$ cat config.mk
export PLATFORM = ihp-sg13g2
export DESIGN_NAME = fifo_ptr_gen
export DESIGN_NICKNAME = d
export VERILOG_FILES = /design/src/rtl/fifo_pkg.sv /design/src/rtl/fifo_ptr_gen.sv
export SDC_FILE = /design/constraint.sdc
export NUM_CORES = 1
export LEC_CHECK = 0
export BUFFER_PORTS_ARGS = -buffer_cell sg13g2_buf_2
export CAP_MARGIN = 20
export CORE_MARGIN = 22
export CORE_UTILIZATION = 30
export CTS_BUF_LIST = sg13g2_buf_2 sg13g2_buf_4 sg13g2_buf_8
export CTS_CLUSTER_DIAMETER = 50
export DETAILED_ROUTE_END_ITERATION = 6
export GPL_TIMING_DRIVEN = 0
export HOLD_SLACK_MARGIN = 0.12
export PLACE_DENSITY_LB_ADDON = 0.1
export RECOVER_POWER = 25
export SLEW_MARGIN = 20
export SYNTH_ARGS = -nofsm -noshare
export SYNTH_HDL_FRONTEND = slang
export SYNTH_SLANG_ARGS = --single-unit
$ cat constraint.sdc
create_clock -name clk -period 0.9 [get_ports clk]
set_clock_uncertainty 0.15 [all_clocks]
set_input_delay 0.09 -clock clk [delete_from_list [all_inputs] [get_ports clk]]
set_output_delay 0.09 -clock clk [all_outputs]
set_load 0.02 [all_outputs]
$ cat src/rtl/fifo_pkg.sv
// Shared definitions for the FIFO pointer generators: pointer width helper,
// power-of-two detection and the binary-to-Gray conversion.
package fifo_pkg;

  localparam int ADDR_WIDTH_DEF = 5;
  localparam int PTR_WIDTH_DEF  = ADDR_WIDTH_DEF + 1;
  localparam int GRAY_MAX_W     = 32;

  function automatic int ptr_width(input int addr_width);
    return addr_width + 1;
  endfunction

  function automatic bit is_pow2(input int n);
    return (n > 0) && ((n & (n - 1)) == 0);
  endfunction

  // Callers zero-extend into and truncate out of the fixed 32-bit carrier.
  function automatic logic [GRAY_MAX_W-1:0] bin2gray(input logic [GRAY_MAX_W-1:0] bin);
    return bin ^ (bin >> 1);
  endfunction

endpackage

$ cat src/rtl/fifo_ptr_gen.sv
// FIFO pointer generator: {wrap, index} binary pointer with any depth up to
// 2^ADDR_WIDTH, a same-edge Gray copy for CDC, wrap pulse and load-range error.
module fifo_ptr_gen
  import fifo_pkg::*;
#(
  parameter int ADDR_WIDTH = ADDR_WIDTH_DEF,
  parameter int DEPTH      = 2 ** ADDR_WIDTH
) (
  input  logic                  clk,
  input  logic                  RST,
  input  logic                  i_Enable,
  input  logic                  i_Clear,
  input  logic                  i_Load,
  input  logic [ADDR_WIDTH:0]   i_Load_Value,
  output logic [ADDR_WIDTH:0]   o_Address,
  output logic [ADDR_WIDTH:0]   o_Address_Next,
  output logic [ADDR_WIDTH:0]   o_Gray,
  output logic                  o_Wrap_Pulse,
  output logic                  o_Load_Err
);

  localparam int                    PW         = ptr_width(ADDR_WIDTH);
  localparam logic [ADDR_WIDTH-1:0] LAST_IDX   = ADDR_WIDTH'(DEPTH - 1);
  localparam bit                    CARRY_WRAP = is_pow2(DEPTH) && (DEPTH == (1 << ADDR_WIDTH));

  generate
    if (DEPTH < 2 || DEPTH > (1 << ADDR_WIDTH)) begin : g_bad_depth
      $error("fifo_ptr_gen: DEPTH must lie in 2..2**ADDR_WIDTH");
    end
  endgenerate

  logic [PW-1:0]         addr_q, addr_d, addr_inc, addr_next;
  logic [PW-1:0]         gray_q, gray_d;
  logic                  wrap_pulse_q, wrap_pulse_d;
  logic                  load_err_q, load_err_d;
  logic [ADDR_WIDTH-1:0] idx_q, load_idx;
  logic                  wrap_bit_q, at_last;

  assign idx_q      = addr_q[ADDR_WIDTH-1:0];
  assign wrap_bit_q = addr_q[ADDR_WIDTH];
  assign load_idx   = i_Load_Value[ADDR_WIDTH-1:0];
  assign at_last    = (idx_q == LAST_IDX);

  // Full-range depths let the index carry ripple straight into the wrap bit.
  always_comb begin
    if (CARRY_WRAP) begin
      addr_inc = addr_q + PW'(1);
    end else if (at_last) begin
      addr_inc = {~wrap_bit_q, {ADDR_WIDTH{1'b0}}};
    end else begin
      addr_inc = {wrap_bit_q, idx_q + ADDR_WIDTH'(1)};
    end
  end

  always_comb begin
    addr_d       = addr_q;
    wrap_pulse_d = 1'b0;
    load_err_d   = 1'b0;
    if (i_Clear) begin
      addr_d = '0;
    end else if (i_Load) begin
      if (load_idx > LAST_IDX) begin
        addr_d     = {i_Load_Value[ADDR_WIDTH], LAST_IDX};
        load_err_d = 1'b1;
      end else begin
        addr_d = i_Load_Value;
      end
    end else if (i_Enable) begin
      addr_d       = addr_inc;
      wrap_pulse_d = at_last;
    end
  end

  // Reset is folded in so the Next output always predicts the following o_Address.
  assign addr_next = RST ? '0 : addr_d;
  assign gray_d    = PW'(bin2gray(GRAY_MAX_W'(addr_next)));

  always_ff @(posedge clk) begin
    if (RST) begin
      addr_q       <= '0;
      gray_q       <= '0;
      wrap_pulse_q <= 1'b0;
      load_err_q   <= 1'b0;
    end else begin
      addr_q       <= addr_d;
      gray_q       <= gray_d;
      wrap_pulse_q <= wrap_pulse_d;
      load_err_q   <= load_err_d;
    end
  end

  assign o_Address      = addr_q;
  assign o_Address_Next = addr_next;
  assign o_Gray         = gray_q;
  assign o_Wrap_Pulse   = wrap_pulse_q;
  assign o_Load_Err     = load_err_q;

endmodule

## Yosys cells after proc, flatten, opt, wreduce, memory -nomap -nowiden

Cells that the tools add are included.
Widths: inputs -> output; s select.

- $add $sub $neg: 1
- Eq/ne operators: 1
- Muxes and demuxes: 4
- Bitwise operators: 2
- Reductions and logical operators: 1

Operators with widths:

| kind | number |
|---|---|
| $mux 6 | 4 |
| $add 6x1->6 const B | 1 |
| $xor 6x5->6 | 1 |
| $eq 5x5->1 const B | 1 |
| $reduce_or 4->1 | 1 |
| $not 1->1 | 1 |

- Output and inout port bits: 20
- Input bits: 11
- Register bits: 13
- Word-level logic and storage cells: 12

## Longest topological paths before layout

- Depth after elaboration: 6
- Gate-level depth with buffers: 5
- Depth with buffers taken out: 4

## Worst setup path before layout

OpenSTA, ideal clock, no wires.

- Path kind: register -> register
- Start: reg addr_q[2] (netlist: o_Address[2])
- End: reg addr_q[4] (netlist: o_Address[4])
- Slack: -0.279 ns
- Period minus slack after synthesis: 1.179 ns
- Data required time: 0.605 ns
- Library setup time: 0.145 ns
- Stages on the path, launching flop included: 5
- Arrival time: 0.884 ns
- Path through: dfrbpq_1 -> and4_2 -> nand2_2 -> or3_2 -> nand3_1

- Cells in the longest elaborated chain, start to end: 5

Ends and longest elaborated chain:

| item | RTL line | text |
|---|---|---|
| from (decl) | fifo_ptr_gen.sv:32 | `logic [PW-1:0] addr_q, addr_d, addr_inc, addr_next;` |
| from (signal assigned) | fifo_ptr_gen.sv:85 | `addr_q <= addr_d;` |
| $add 6x1->6 | fifo_ptr_gen.sv:47 | `addr_inc = addr_q + PW'(1);` |
| $mux 6 | fifo_ptr_gen.sv:68 | `end else if (i_Enable) begin` |
| $mux 6 | fifo_ptr_gen.sv:61 | `end else if (i_Load) begin` |
| $mux 6 | fifo_ptr_gen.sv:59 | `if (i_Clear) begin` |
| $mux 6 | - |  |
| net o_Address_Next[4] | fifo_ptr_gen.sv:16 | `output logic [ADDR_WIDTH:0] o_Address_Next,` |

The timed path passes the listed nets, and every way through them passes these cells.
A chain may end at the register's enable or synchronous reset.

## Final worst setup path

- Start: reg addr_q[2] (netlist: o_Address[2])
- End: out o_Address_Next[5]

- Cells in the longest elaborated chain, start to end: 5

Ends and longest elaborated chain:

| item | RTL line |
|---|---|
| $add 6x1->6 | fifo_ptr_gen.sv:47 |
| $mux 6 | fifo_ptr_gen.sv:68 |
| $mux 6 | fifo_ptr_gen.sv:61 |
| $mux 6 | fifo_ptr_gen.sv:59 |
| $mux 6 | - |
| to (decl) | fifo_ptr_gen.sv:16 |

No other way between the ends.

==> key figures <==
Drt
  – DRC violations left: 0
  – DR vias: 797
  – Vias/cell: 5.04
  – Starting DRT DRC Count: 40
  – WL final: 3.44 mm
  – Routed len/inst: 21.8 µm
  – First-pass DRT Iterations: 4
  – Detail Route Antenna Nets: 0

Die
  – Core area: 0.00429 mm²
  – Die height: 111 µm
  – # IOs: 31
  – Row count: 17
  – Starting density of the core: 31.6%
  – Die Span X: 111 µm
  – Tapcells: 0
  – Die area: 0.0124 mm²

Synthesis
  – Cell variety after synth: 23
  – Mean area per synthesized cell: 15.8 µm²
  – Most frequent cell after synthesis: dfrbpq_1
  – Post-synth top area cell: dfrbpq_1
  – Seq cells post-synth: 13
  – Synth top area share: 47.0%
  – Synth warnings: 1
  – Sequential element share of the synthesized area: 47.0%
  – Synthesized cell area: 0.00136 mm²
  – Post-synth top flop: dfrbpq_1
  – Area contributors post-synth: dfrbpq_1 47%, a21oi_1 7.4%, xnor2_1 6.4%
  – Top post-synthesis cells by count: 13 x dfrbpq_1, 11 x a21oi_1, 9 x nand2_1, 9 x o21ai_1
  – Mapped Cells: 86

Timing
  – Hold Vio Cnt, Final: 1
  – Max-fanout violation count: 0
  – Worst-margin pin slew: 0.246 ns
  – Min Tclk post-route: 1.34 ns
  – Min setup slack post-route: -0.443 ns
  – RSZ-0062 raised after global routing: yes
  – Hold Slack: -0.0139 ns
  – Max Slew Vio Count: 0
  – Fmax: 744 MHz
  – Final critical-path share of the clock period: 149%
  – Setup violators final: 17
  – Normalized max-slew margin: 90.2%

Worst hold path
  – Worst Hold Class: input port to register

Clock network
  – Clock root buffer: buf_2
  – Clock Tree Buf Depth: 2
  – Hold-fix buffers, CTS: 6
  – Total CTS buffers: 3
  – Clk slew on worst S/H paths: 0.09 ns
  – Clock Latency Late Sink: 0.18 ns
  – Clk sink count: 13
  – H-tree depth: 1
  – CTS tree: built

Power
  – NetSw: 0.000245 W
  – Internal power: 0.000973 W
  – Clk network pwr share: 16.5%
  – Switch share: 20.1%
  – Flop pwr share: 66.5%
  – LEAKAGE: 144 nW
  – Power density cells: 566 mW/mm²
  – VDD IR max: 2390 µV
  – Logic pwr share: 17.0%

Finish
  – Syn-to-layout area delta: 58.6%
  – Ant diodes: 0
  – Fin cells: 158
  – Fin area: 0.00215 mm²
  – Share of layout cells above drive strength 1: 34.8%
  – Nets: 170

Outcome
  – Violated checks: negative hold slack, negative setup slack
  – Status: complete, but fails checks

Global routing
  – Vias in the first global route: 878
  – Total track usage: 4.03%
  – Total grt overflow: 0
  – Largest net degree at the start of global routing: 9
  – Initial antenna violation count: 0
  – First-pass GRT wire length: 5.41 mm

Place
  – RD Place Congestion: 0.522
  – Dpl cells: 129
  – Placed cell areas: 0.00175 mm²
  – Post-detail-place hpwl: 2.46 mm
  – Port buffer count: 29
  – Dpl ws: -0.291 ns

Worst setup path
  – CP endpoint kind: primary output
  – Worst Path Required: 0.66 ns
  – Critical path type: register to primary output
  – Crit path launch type: register
  – Worst-path fanout max: 5
  – Crit path DAT: 1.10 ns

Flow run
  – # Max-Cap Violations: 0
==> power groups by stage <==
stage | logic [W] | registers, W | clock network [W]
after floorplan | 0.0000762 | 0.000842 | 0
after global placement | 0.000148 | 0.000830 | 0
after detailed placement | 0.000152 | 0.000831 | 0
after CTS | 0.000194 | 0.000808 | 0.000212
after global routing | 0.000229 | 0.000809 | 0.000226
final | 0.000207 | 0.000809 | 0.000201
==> layout by cell type, fill, tap and decap left out, types with 5 or more instances in the layout <==
cell and count:
buf_2 33, xnor2_1 6, dfrbpq_1 10, tiehi 13, a21oi_2 5, o21ai_1 9, xor2_1 5, buf_1 19
a21oi_1 6, buf_8 7, nand3_1 6, nand2_1 8, dlygate4sd3_1 5
==> logic make-up after synthesis <==
| kind of cell | synth area share [%] |
|---|---|
| and+or+nand+nor | 19.9 |
| AOI/OAI and AO/OA | 16.3 |
| DFF | 47.0 |
| xor gates and xnor gates | 11.8 |
| buffers and inverters | 3.88 |
| other | 1.07 |
==> state kept, by name, summed over array words and instances (netlist names) <==
register      flops
o_Address         6
o_Wrap_Pulse      1
o_Gray            6
==> metal layers <==
layer   global-route usage, %  vias to the layer above  part of all wire (%)  wire length [µm]
Metal5                      0                        -                     0                 0
Metal4                  0.275                        0                   3.6               123
Metal3                   6.38                       15                    45              1550
Metal2                   9.95                      349                    51              1770
Metal1                      -                      433                     -                 -
==> per-stage QoR <==
step / TNS (ns) / power [W] / util, %
6_report: -3.94 / 0.00122 / 50.1
5_1_grt: -5.37 / 0.00126 / 50.1
4_1_cts: -4.06 / 0.00121 / 48.5
3_5_place_dp: -2.51 / 0.000984 / 40.8
3_3_place_gp: -1.86 / 0.000978 / 40.4
2_1_floorplan: -0.834 / 0.000918 / -
==> critical path, cell delays in order (launching register included) <==
cell	delay [ns]
dfrbpq_2	0.23
nand4_1	0.18
nor3_2	0.12
xnor2_1	0.12
a21oi_1	0.10
buf_1	0.08
buf_2	0.09
==> path summary, 6_finish.rpt <==
path / start / endpoint / slack (ns) / cells past startpoint
setup / recovery: o_Address[2] / o_Address_Next[5] / -0.44 / 6
hold / removal: i_Load_Value[1] / o_Address[1] / -0.01 / 3
setup reg to reg: o_Address[0] / o_Gray[2] / -0.28 / 8
hold reg to reg: o_Address[4] / o_Gray[3] / 0.27 / 3
==> repair_timing <==
item	in CTS	in global routing
hold endpoints to repair	12	10
endpoints found under the setup margin	14	21
resized for setup	9	13
pin swaps	8	10
setup buffers	21	6
==> area by class of cell <==
| class | instances | area [µm²] |
|---|---|---|
| multi-input cells | 63 | 700 |
| inverters | 3 | 16.3 |
| clock inverters | 1 | 5.44 |
| tie cells | 14 | 102 |
| flip-flops and latches | 13 | 642 |
| fillers | 275 | 2140 |
| plain buffers | 5 | 36.3 |
| repair buffers | 56 | 621 |
| clock buffers | 3 | 27.2 |
(Power assumes the default switching activity.)
